**config.mk**
```make
export PLATFORM = asap7
export DESIGN_NAME = fifo_wr_arbiter
export DESIGN_NICKNAME = d
export VERILOG_FILES = /design/src/rtl/fifo_wr_arbiter.sv
export SDC_FILE = /design/constraint.sdc
export NUM_CORES = 1
export LEC_CHECK = 0
export ABC_AREA = 1
export BUFFER_PORTS_ARGS = -buffer_cell BUFx4_ASAP7_75t_R
export CAP_MARGIN = 20
export CORE_MARGIN = 0.75
export CORE_UTILIZATION = 54
export CORNER = TC
export CTS_BUF_LIST = BUFx16f_ASAP7_75t_R
export DETAILED_ROUTE_END_ITERATION = 10
export PLACE_DENSITY = 0.91
export SLEW_MARGIN = 20
export SYNTH_ARGS = -nofsm -noshare
export SYNTH_HDL_FRONTEND = slang
export SYNTH_SLANG_ARGS = --single-unit
```
**constraint.sdc**
```tcl
# times in ps, capacitances in fF
create_clock -name wr_clk -period 580 [get_ports wr_clk]
set_input_delay 116 -clock wr_clk [delete_from_list [all_inputs] [get_ports wr_clk]]
set_output_delay 116 -clock wr_clk [all_outputs]
set_load 2 [all_outputs]
```
**src/rtl/fifo_wr_arbiter.sv**
```systemverilog
// fifo_wr_arbiter: round-robin arbiter sharing the async_fifo write port among
// NUM_REQ valid/ready requesters. A winner is chosen combinationally, so a
// request can be written in the cycle it arrives. The winner then keeps the
// port for up to BURST_MAX consecutive words before the pointer moves on. No
// write is ever issued while fifo_full is high.
module fifo_wr_arbiter #(
  parameter int NUM_REQ    = 4,
  parameter int DATA_WIDTH = 8,
  parameter int BURST_MAX  = 4,
  parameter int IDW        = $clog2(NUM_REQ)
) (
  input  logic                          wr_clk,
  input  logic                          wr_rst,
  input  logic [NUM_REQ-1:0]            req_valid,
  input  logic [NUM_REQ*DATA_WIDTH-1:0] req_data,
  output logic [NUM_REQ-1:0]            req_ready,
  input  logic                          fifo_full,
  output logic                          fifo_wr_en,
  output logic [DATA_WIDTH-1:0]         fifo_data_in,
  output logic                          grant_valid,
  output logic [IDW-1:0]                grant_id,
  output logic [15:0]                   wr_count
);

  typedef enum logic {IDLE = 1'b0, HOLD = 1'b1} state_t;

  localparam logic [IDW-1:0] LAST_ID   = IDW'(NUM_REQ - 1);
  localparam logic [3:0]     BURST_LIM = 4'(BURST_MAX);

  state_t         state_q, state_d;
  logic [IDW-1:0] owner_q, owner_d;
  logic [IDW-1:0] rr_ptr_q, rr_ptr_d;
  logic [3:0]     burst_cnt_q, burst_cnt_d;
  logic [15:0]    wr_count_q, wr_count_d;

  logic           win_found;
  logic [IDW-1:0] win_id;
  logic [IDW-1:0] scan_idx;
  logic [IDW-1:0] cand;
  logic           cand_valid;
  logic           transfer;
  logic [3:0]     burst_inc;

  // The index after id, wrapping the last requester back to 0 even when
  // NUM_REQ is not a power of two.
  function automatic logic [IDW-1:0] next_id(input logic [IDW-1:0] id);
    return (id == LAST_ID) ? '0 : id + 1'b1;
  endfunction

  // Round-robin scan: the first valid requester at or after rr_ptr wins.
  always_comb begin
    win_found = 1'b0;
    win_id    = '0;
    scan_idx  = rr_ptr_q;
    for (int k = 0; k < NUM_REQ; k++) begin
      if (!win_found && req_valid[scan_idx]) begin
        win_found = 1'b1;
        win_id    = scan_idx;
      end
      scan_idx = next_id(scan_idx);
    end
  end

  // Write-port outputs. These are forced to zero while reset is held, so a
  // reset in the middle of a burst drops the port at once.
  always_comb begin
    cand         = (state_q == HOLD) ? owner_q : win_id;
    cand_valid   = (state_q == HOLD) || win_found;
    req_ready    = '0;
    fifo_wr_en   = 1'b0;
    fifo_data_in = '0;
    grant_valid  = 1'b0;
    grant_id     = '0;
    if (!wr_rst && cand_valid) begin
      grant_valid  = 1'b1;
      grant_id     = cand;
      fifo_data_in = req_data[int'(cand)*DATA_WIDTH +: DATA_WIDTH];
      if (!fifo_full) begin
        req_ready[cand] = 1'b1;
        fifo_wr_en      = req_valid[cand];
      end
    end
  end

  assign transfer = fifo_wr_en;
  assign wr_count = wr_count_q;

  // Next-state logic: take ownership, count burst words, and release the
  // grant on the burst limit or when the owner drops valid.
  always_comb begin
    state_d     = state_q;
    owner_d     = owner_q;
    rr_ptr_d    = rr_ptr_q;
    burst_cnt_d = burst_cnt_q;
    burst_inc   = burst_cnt_q + 4'd1;
    wr_count_d  = wr_count_q + {15'd0, transfer};
    case (state_q)
      IDLE: begin
        if (transfer) begin
          if (BURST_MAX == 1) begin
            rr_ptr_d = next_id(win_id);
          end else begin
            state_d     = HOLD;
            owner_d     = win_id;
            burst_cnt_d = 4'd1;
          end
        end
      end
      HOLD: begin
        if (!req_valid[owner_q]) begin
          state_d     = IDLE;
          rr_ptr_d    = next_id(owner_q);
          burst_cnt_d = 4'd0;
        end else if (transfer) begin
          if (burst_inc == BURST_LIM) begin
            state_d     = IDLE;
            rr_ptr_d    = next_id(owner_q);
            burst_cnt_d = 4'd0;
          end else begin
            burst_cnt_d = burst_inc;
          end
        end
      end
      default: begin
        state_d = IDLE;
      end
    endcase
  end

  // State registers, cleared asynchronously by wr_rst.
  always_ff @(posedge wr_clk or posedge wr_rst) begin
    if (wr_rst) begin
      state_q     <= IDLE;
      owner_q     <= '0;
      rr_ptr_q    <= '0;
      burst_cnt_q <= '0;
      wr_count_q  <= '0;
    end else begin
      state_q     <= state_d;
      owner_q     <= owner_d;
      rr_ptr_q    <= rr_ptr_d;
      burst_cnt_q <= burst_cnt_d;
      wr_count_q  <= wr_count_d;
    end
  end

endmodule
```
==> results.ini, run 1 <==
[yosys]
syn_area_per_cell_um2=0.1274
synth_cells=264
ys_ff_latch=25
synth_cell_type_count=37
ys_warn_count=1
yosys.area.top_type_share_pct=28.18
synth_area_um2=33.64
yosys_most_used_dff=DFFASRHQNx1
synth_area_leader_cell=DFFASRHQNx1
synth.area.top_cells=DFFASRHQNx1 28%, NOR2x1 11%, XOR2x2 6.7%
synth.most_common_cell=NOR2x1
ys_seq_area_share_pct=28.18
yosys-top-cells-count=42 x NOR2x1, 39 x INVx1, 25 x DFFASRHQNx1
synth-async-reset-ratio_pct=100.0

[drt]
drt-total-wl_um=685
drtIter0Drc=48
drt.antenna.violating_nets=0
vias=2631
wl_m4_um=95
wl_per_cell_um=1.631
drc_errors=0
drt-m2-wl_um=250
wl_m3_um=329
dr.pass1.iters=4
viasPerCell=6.264

[grt]
grt.overflow.total=0
grt_max_degree=26
grt_pass1_wl_um=1145
track_usage_pct=9.886
first_global_vias=2495

[placement]
post_dp_cell_area_um2=43.03
dpl.hpwl_um=552.6
place_congestion=0.5557
place_ws_ps=6.584
numPortBuffers=70

[setup_path]
ff2ff_path_depth=17
crit_cells=14
crit_buf_inv=4
crit_fanout=8
r2r-start=rr_ptr_q[0]
cp-end-kind=output pin
required_ps=464
path_cells=BUFx4, INVx1, NOR2x1, NOR2x1, OAI21x1, AOI21x1, NOR2x1, OAI21x1, NAND2x1, BUFx3, NOR2x1, AO22x1, OA21x2, BUFx4
critPathTopFamily=simple AND/OR/NAND/NOR gates
start_kind=input pin
r2r_end=wr_count[13]
crit_type=in2out
r2r_slack_ps=97
cpMostUsedCell=NOR2x1
slowest_delay_ps=34
crit_arrival_ps=448
slowest_stage=AO22x1

[timing]
final-setup-viol-count=0
worstMarginPinSlew_ps=216.0
fmax_mhz=1774
final.period_utilization_pct=97.19
slew_headroom_pct=32.49
setup_ws_ps=16.33
whs_ps=67.57
post-route-min-period_ps=563.7
finalClockSkew_ps=1.964
slew_violations=0
tns_ps=0
finalHoldViolCount=0

[pwr]
powerDensity_nw_per_um2=12030
p_sw_mw=0.2536
intPower_mw=0.2805
power_frac_clock_pct=10.7
seqPwrFrac_pct=16.2
swShare_pct=47.47
ir_worst_vdd_uv=3010
combPwrFrac_pct=73.1
power_leakage_nw=35.52

[floorplanning]
fp.dieW_um=9.392
std_cell_rows=29
core_area_um2=61.73
initial_core_util_pct=54.49
ios=71
die_h_um=9.392
die_area_um2=88.21

[clock_tree]
htree_levels=1
cts_root_buf=BUFx16f
cts.sinks=25
clk_latency_ps=37
cts_buffer_depth=2
cts_buffers=3
cts_tree=done
cts.clk_slew.worst_paths_ps=12

[layout]
fillers=317
drive_gt1_share_pct=35.64
fin_util_pct=71.89
areaGrowthSynthToFinish_pct=31.95
diodes=0
final_area_um2=44.38
layout.nets=402

[flow_run]
cap_violations=0

[worst_hold_path]
worstHoldStart=wr_count[15]
min_to=wr_count[15]
hold_class=reg2reg
whs_path_depth=2

[run_status]
status=complete, no violations

==> cell usage in the layout (no fill, tap or decap), types with 3 or more instances in the layout <==
master        n
AND2x2        3
AO22x1       16
AND3x1       11
NAND2x2       3
NOR2x2        5
XOR2x2       14
NOR3x1        4
AOI21x1      13
INVx2         3
NOR2x1       40
OA21x2       12
BUFx4        70
OAI21x1      17
TIEHIx1      25
INVx1        38
NAND3x1       3
BUFx3         6
NAND2x1      19
BUFx16f       3
XOR2x1        4
AO21x1        8
AO21x2        3
DFFASRHQNx1  25
==> state kept, by name, summed over array words and instances (netlist names) <==
register     cells
state_q          1
wr_count        16
rr_ptr_q         2
burst_cnt_q      4
owner_q          2
==> logic make-up (layout without fill, tap and decap cells) <==
| logic type | count (synthesis) | after routing | share of synthesized area, % |
|---|---|---|---|
| xor+xnor | 19 | 19 | 9.233 |
| other cells | 1 | 25 | 0.1300 |
| simple gates | 99 | 99 | 29.61 |
| compound gates | 71 | 71 | 24.06 |
| flops | 25 | 25 | 28.18 |
| buf+inv | 49 | 123 | 8.799 |
==> area by class of cell <==
| type | instances | area, um2 | share of cell area (%) |
|---|---|---|---|
| clock buffer | 3 | 0.9623 | 2.168 |
| tie | 25 | 1.094 | 2.464 |
| inverter | 42 | 1.954 | 4.402 |
| multi-input combinational | 189 | 21.27 | 47.93 |
| timing repair buffer | 77 | 7.815 | 17.61 |
| sequential | 25 | 9.477 | 21.35 |
| clock inverter | 1 | 0.1166 | 0.2628 |
| tap | 58 | 1.691 | 3.811 |
==> tightest hold or removal path, delay by kind of cell, from the launching register on <==
family / cells / cell delay, ps
flip-flops: 1 / 53
buffers and inverters: 1 / 16
XOR/XNOR: 1 / 12
==> stage by stage <==
stage          std cells  total power, mW
5_1_grt              420           0.5581
2_1_floorplan        288           0.3910
3_3_place_gp         415           0.4644
6_report             420           0.5341
3_5_place_dp         415           0.4679
4_1_cts              419           0.5271
==> per-layer routing <==
metal	track usage (%)	part of all wire, %	vias up
M1	-	-	1034
M2	23.74	36	1415
M3	19.71	48	167
M4	2.892	14	15
M5	1.610	1.5	0
M6	0	0	0
M7	0	0	-
==> power by group through the flow <==
| stage | sequential (mW) | combinational (mW) | clock, mW |
|---|---|---|---|
| 2_1_floorplan | 0.0784 | 0.313 | 0 |
| 3_3_place_gp | 0.0869 | 0.378 | 0 |
| 3_5_place_dp | 0.0870 | 0.381 | 0 |
| 4_1_cts | 0.0866 | 0.383 | 0.0579 |
| 5_1_grt | 0.0877 | 0.411 | 0.0596 |
| 6_report | 0.0864 | 0.390 | 0.0574 |
==> what timing repair did <==
| action | in CTS | in global routing |
|---|---|---|
| hold buffers | 0 | 0 |
| resized for setup | 0 | 5 |
| setup buffers | 0 | 1 |
| setup endpoints to repair | 0 | 8 |
==> how the worst max path moves through the flow <==
stage / end / slack (ps) / startpoint
global placement: fifo_data_in[1] / 17 / req_valid[1]
detailed placement: fifo_data_in[1] / 7 / req_valid[1]
finish: fifo_data_in[0] / 16 / req_valid[1]
floorplan: fifo_data_in[0] / 65 / req_valid[1]
global route: fifo_data_in[1] / -0.7 / req_valid[1]
CTS: fifo_data_in[1] / 7 / req_valid[1]
No activity file was read; power rests on OpenSTA's default activity.
==> run 2: changes to the inputs <==
Clock period 580 ps to 600 ps, I/O delays scaled along.
==> run 2 against run 1 <==
Critical path depth stayed put. Via count grew 0.34%. Wire length decreased by 0.15%. Worst hold slack better by 0.24 ps. Final cell count shrank 0.71%. Clock skew is 0.82 ps higher. Clock-buffer cell count unchanged. Sequential power decreased by 0.5%. Sequential share of layout area grew 0.26 points. Register-to-register slack improved by 5 ps. Utilization is 0.85 points lower. Sequential cell count did not move. Critical path type is now reg2out. Largest cell class unchanged.
==> results.ini, run 2 (synthesis results as in run 1) <==
[run_status]
status=complete, no violations  ; unchanged

[floorplanning]
fp.dieW_um=9.392  ; unchanged
core_area_um2=61.73  ; unchanged
die_area_um2=88.21  ; unchanged
std_cell_rows=29  ; unchanged
ios=71  ; unchanged
die_h_um=9.392  ; unchanged
initial_core_util_pct=54.49  ; unchanged

[placement]
numPortBuffers=70  ; unchanged
place_congestion=0.5506  ; was 0.5557
dpl.hpwl_um=565.7  ; was 552.6 um
post_dp_cell_area_um2=42.85  ; was 43.03 um2
place_ws_ps=18.37  ; was 6.584 ps

[clock_tree]
clk_latency_ps=38  ; was 37 ps
cts.sinks=25  ; unchanged
cts_hold_buf=0  ; unchanged
cts_setup_buffers=0  ; unchanged
cts_buffer_depth=2  ; unchanged
cts.clk_slew.worst_paths_ps=13  ; was 12 ps
cts_tree=done  ; unchanged
cts_buffers=3  ; unchanged
cts_root_buf=BUFx16f  ; unchanged
cts_resized=0  ; unchanged
htree_levels=1  ; unchanged

[timing]
post-route-min-period_ps=583.8
finalHoldViolCount=0  ; unchanged
setup_ws_ps=16.20  ; was 16.33 ps
slew_violations=0  ; unchanged
slew_headroom_pct=33.11  ; was 32.49%
fmax_mhz=1713
tns_ps=0  ; unchanged
final-setup-viol-count=0  ; unchanged
grt_setup_unrepaired=no
worstMarginPinSlew_ps=214.0  ; was 216.0 ps
final.period_utilization_pct=97.30
finalClockSkew_ps=2.787  ; was 1.964 ps

[drt]
wl_m4_um=90  ; was 95 um
drt.antenna.violating_nets=0  ; unchanged
viasPerCell=6.331  ; was 6.264
drc_errors=0  ; unchanged
vias=2640  ; was 2,631
drtIter0Drc=48  ; unchanged
drt-m2-wl_um=257  ; was 250 um
wl_m3_um=327  ; was 329 um
dr.pass1.iters=3  ; was 4
drt-total-wl_um=684  ; was 685 um
wl_per_cell_um=1.640  ; was 1.631 um

[layout]
areaGrowthSynthToFinish_pct=30.39  ; was 31.95%
drive_gt1_share_pct=33.98  ; was 35.64%
fin_util_pct=71.04  ; was 71.89%
final_area_um2=43.86  ; was 44.38 um2
diodes=0  ; unchanged
final_cell_mix=70 x BUFx4, 42 x NOR2x1, 40 x INVx1  ; was 70 x BUFx4, 40 x NOR2x1, 38 x INVx1
final_common_cell=BUFx4  ; unchanged
largest_reg_flops=16  ; unchanged
layout.nets=399  ; was 402

[setup_path]
slowest_delay_ps=54  ; was 34 ps
crit_cells=14  ; unchanged
crit_buf_inv=4  ; unchanged
r2r_end=wr_count[13]  ; unchanged
start_kind=register  ; was input pin
slowest_stage=DFFASRHQNx1  ; was AO22x1
cp-end-kind=output pin  ; unchanged
critPathTopFamily=simple AND/OR/NAND/NOR gates  ; unchanged
cpMostUsedCell=NOR2x1  ; unchanged
crit_fanout=16  ; was 8
crit_arrival_ps=464  ; was 448 ps
path_cells=BUFx3, NAND2x1, INVx1, NOR2x1, OAI21x1, AOI21x1, NOR2x1, OAI21x1, NAND2x1, INVx1, NOR2x1, AO22x1, OA21x2, BUFx4  ; was BUFx4, INVx1, NOR2x1, NOR2x1, OAI21x1, AOI21x1, NOR2x1, OAI21x1, NAND2x1, BUFx3, NOR2x1, AO22x1, OA21x2, BUFx4
r2r_slack_ps=102  ; was 97 ps
r2r-start=rr_ptr_q[0]  ; unchanged
ff2ff_path_depth=17  ; unchanged
crit_type=reg2out  ; was in2out
required_ps=480  ; was 464 ps

[pwr]
powerDensity_nw_per_um2=11450  ; was 12,030 nW/um2
power_leakage_nw=34.80  ; was 35.52 nW
power.total_mw=0.5021  ; was 0.5341 mW
ir_worst_vdd_uv=3544  ; was 3010 uV

[worst_hold_path]
worstHoldStart=wr_count[15]  ; unchanged
whs_path_depth=2  ; unchanged
min_to=wr_count[15]  ; unchanged
hold_class=reg2reg  ; unchanged

[grt]
track_usage_pct=9.681  ; was 9.886%
grt_pass1_wl_um=1129  ; was 1145 um
grt_max_degree=26  ; unchanged
grt.overflow.total=0  ; unchanged
first_global_vias=2500  ; was 2,495

[flow_run]
cap_violations=0  ; unchanged

==> run 2: cell types whose count changed in the layout (fill, tap and decap cells not counted), sizes merged <==
cell and change:
BUF -3
==> run 2: stage by stage <==
step | std cells | hold slack, ps
final | 417 | 67.81
after global routing | 417 | 70.79
after CTS | 417 | 68.58
after detailed placement | 413 | 68.42
after global placement | 413 | 67.74
after floorplan | 288 | 73.23
==> run 2: area by class of cell <==
class / instances / area (um2)
fillers: 294 / 17.88
repair buffers: 74 / 7.494
inverters: 42 / 1.939
well taps: 58 / 1.691
multi-input cells: 189 / 21.16
clock inverters: 1 / 0.04374
clock buffers: 3 / 0.9623
flip-flops and latches: 25 / 9.477
tie cells: 25 / 1.094
==> run 2: worst max path at each step <==
stage | start | endpoint
CTS | req_valid[1] | fifo_data_in[1]
global route | rr_ptr_q[0] | fifo_data_in[3]
detailed placement | req_valid[1] | fifo_data_in[1]
finish | rr_ptr_q[0] | fifo_data_in[1]
global placement | req_valid[1] | fifo_data_in[1]
floorplan | req_valid[1] | fifo_data_in[0]
==> run 2: worst min-delay path, cell delays in order (launching register included) <==
cell	delay, ps
DFFASRHQNx1	53
INVx1	16
XOR2x1	12
==> run 2: layer usage <==
metal / part of all wire, % / track usage (%) / up-vias
M1: - / - / 1029
M2: 38 / 23.64 / 1437
M3: 48 / 19.35 / 159
M4: 13 / 2.472 / 15
M5: 1.3 / 1.463 / 0
M6: 0 / 0 / 0
M7: 0 / 0 / -
==> run 2: power by group <==
part	total, mW	switching, mW	internal [mW]	leakage, nW
sequential	0.0860	0.0227	0.0633	4.27
combinational	0.364	0.197	0.166	29.0
clock	0.0523	0.0174	0.0350	1.56
==> run 3: changes to the inputs <==
Settings changed: PLACE_DENSITY 0.91 to 0.79.
==> run 3 against run 2 <==
First-iteration DRC count is 13% higher. Highest routed layer unchanged. Utilization is 0.28 points higher. Final area is 0.40% higher. Clock power is 2% higher. Sequential share of layout area is 0.086 points lower. Largest power group unchanged.
==> results.ini, run 3 (synthesis results as in run 1) <==
[run_status]
status=complete, no violations  ; unchanged

[layout]
final_cell_mix=70 x BUFx4, 40 x NOR2x1, 38 x INVx1  ; was 70 x BUFx4, 42 x NOR2x1, 40 x INVx1
fillers=348  ; was 294
layout.nets=399  ; unchanged
final_cells=417  ; unchanged
largest_reg_flops=16  ; unchanged
drive_gt1_share_pct=35.10  ; was 33.98%
final_common_cell=BUFx4  ; unchanged
ff_latch_area_um2=9.477  ; unchanged
areaGrowthSynthToFinish_pct=30.91  ; was 30.39%
fin_util_pct=71.33  ; was 71.04%
diodes=0  ; unchanged
multi_input_area_um2=21.27  ; was 21.16 um2

[timing]
slew_headroom_pct=32.58  ; was 33.11%
grt_setup_unrepaired=no  ; unchanged
tns_ps=0  ; unchanged
setup_ws_ps=18.49  ; was 16.20 ps
final.period_utilization_pct=96.92  ; was 97.30%
worstMarginPinSlew_ps=215.7  ; was 214.0 ps
final-setup-viol-count=0  ; unchanged
slew_violations=0  ; unchanged
fmax_mhz=1720  ; was 1713 MHz
finalClockSkew_ps=1.346  ; was 2.787 ps
finalHoldViolCount=0  ; unchanged
post-route-min-period_ps=581.5  ; was 583.8 ps

[placement]
numPortBuffers=70  ; unchanged
dpl.hpwl_um=532.2  ; was 565.7 um
place_ws_ps=17.55  ; was 18.37 ps
place_congestion=0.5630  ; was 0.5506
place_inst=413  ; unchanged

[clock_tree]
cts_setup_buffers=0  ; unchanged
htree_levels=1  ; unchanged
clk_latency_ps=37  ; was 38 ps
cts.clk_slew.worst_paths_ps=12  ; was 13 ps
cts_buffers=3  ; unchanged
cts_tree=done  ; unchanged
cts_root_buf=BUFx16f  ; unchanged
cts.sinks=25  ; unchanged
cts_hold_buf=0  ; unchanged
cts_buffer_depth=2  ; unchanged

[setup_path]
ff2ff_path_depth=17  ; unchanged
startpoint=rr_ptr_q[0]  ; unchanged
r2r-start=rr_ptr_q[0]  ; unchanged
crit_type=reg2out  ; unchanged
crit_fanout=15  ; was 16
start_kind=register  ; unchanged
required_ps=480  ; about the same
crit_arrival_ps=462  ; was 464 ps
cp-end-kind=output pin  ; unchanged

[worst_hold_path]
hold_class=reg2reg  ; unchanged
whs_path_depth=2  ; unchanged
worstHoldStart=wr_count[15]  ; unchanged

[pwr]
power_leakage_nw=34.99  ; was 34.80 nW
power.total_mw=0.5081  ; was 0.5021 mW
seqPwrFrac_pct=17.0  ; was 17.1%
ir_worst_vdd_uv=3235  ; was 3544 uV
combPwrFrac_pct=72.6  ; was 72.4%
powerDensity_nw_per_um2=11540  ; was 11,450 nW/um2
p_sw_mw=0.2415  ; was 0.2376 mW
swShare_pct=47.53  ; was 47.32%
intPower_mw=0.2666  ; was 0.2645 mW
power_frac_clock_pct=10.5  ; was 10.4%

[grt]
gr-usage-m2_pct=22.18  ; was 23.64%
grt_pass1_wl_um=1060  ; was 1129 um
use_m4_pct=1.819  ; was 2.472%
track_usage_pct=9.165  ; was 9.681%
grt_max_degree=26  ; unchanged
first_global_vias=2443  ; was 2,500
use_m3_pct=17.92  ; was 19.35%
grt.overflow.total=0  ; unchanged
grt.busiest_layer=M2  ; unchanged

[floorplanning]
die_area_um2=88.21  ; unchanged
core_area_um2=61.73  ; unchanged
fp.dieW_um=9.392  ; unchanged
initial_core_util_pct=54.49  ; unchanged
std_cell_rows=29  ; unchanged
ios=71  ; unchanged
die_h_um=9.392  ; unchanged

[drt]
drc_errors=0  ; unchanged
vias=2591  ; was 2,640
drt-m2-wl_um=246  ; was 257 um
wl_m3_um=309  ; was 327 um
wl_m4_um=65  ; was 90 um
drt-total-wl_um=644  ; was 684 um
dr.pass1.iters=2  ; was 3
wl_per_cell_um=1.544  ; was 1.640 um
viasPerCell=6.213  ; was 6.331
drtIter0Drc=54  ; was 48
drt.antenna.violating_nets=0  ; unchanged

[flow_run]
cap_violations=0  ; unchanged

-- run 3: cell count changes in the layout (fill, tap and decap cells not counted) --
cell,delta
INVx1,-2
INVx2,+2
NOR2x1,-2
NOR2x2,+2
BUFx3,-1
BUFx4f,+1
-- run 3: routing by layer --
layer  vias to the layer above  part of all wire (%)
M6                           0                     0
M4                          37                    10
M3                         143                    48
M2                        1383                    38
M5                           0                   3.6
M1                        1028                     -
M7                           -                     0
-- run 3: final timing paths --
kind	slack, ps	end
hold / removal	68	wr_count[15]
max in group asynchronous	418	burst_cnt_q[1]
setup / recovery	18	fifo_data_in[4]
min in group asynchronous	145	wr_count[14]
setup reg to reg	96	wr_count[9]
hold reg to reg	68	wr_count[15]
-- run 3: cell type report --
class | count | share of cell area [%]
multi-input combinational | 189 | 48.31
sequential | 25 | 21.52
timing repair buffer | 74 | 17.09
inverter | 42 | 4.437
tap | 58 | 3.841
tie | 25 | 2.483
clock buffer | 3 | 2.185
clock inverter | 1 | 0.1325
-- run 3: what timing repair did --
action / CTS / global route
gates resized for setup: 0 / 4
endpoints found under the setup margin: 0 / 8
endpoints found under the hold margin: 0 / 0
-- run 3: stage by stage --
| stage | instance area, um2 | hold WS (ps) |
|---|---|---|
| finish | 44.03 | 68.08 |
| CTS | 43.87 | 68.85 |
| global route | 44.03 | 71.72 |
| global placement | 42.85 | 67.28 |
| detailed placement | 42.85 | 68.86 |
| floorplan | 34.69 | 73.23 |
-- run 3: worst max-delay path, stage by stage, from the launching register on --
cell	delay, ps
DFFASRHQNx1	64
BUFx4f	40
XOR2x2	50
OAI21x1	16
NAND2x1	24
AOI21x1	18
NOR2x1	20
OAI21x1	20
NAND2x1	26
BUFx3	27
NOR2x1	25
AO22x1	35
OA21x2	24
BUFx4	26
-- run 3: power by group through the flow --
stage	logic (mW)	clock network (mW)	registers [mW]
floorplan	0.302	0	0.0757
global placement	0.362	0	0.0869
detailed placement	0.364	0	0.0871
CTS	0.365	0.0537	0.0863
global route	0.387	0.0550	0.0880
finish	0.369	0.0532	0.0862
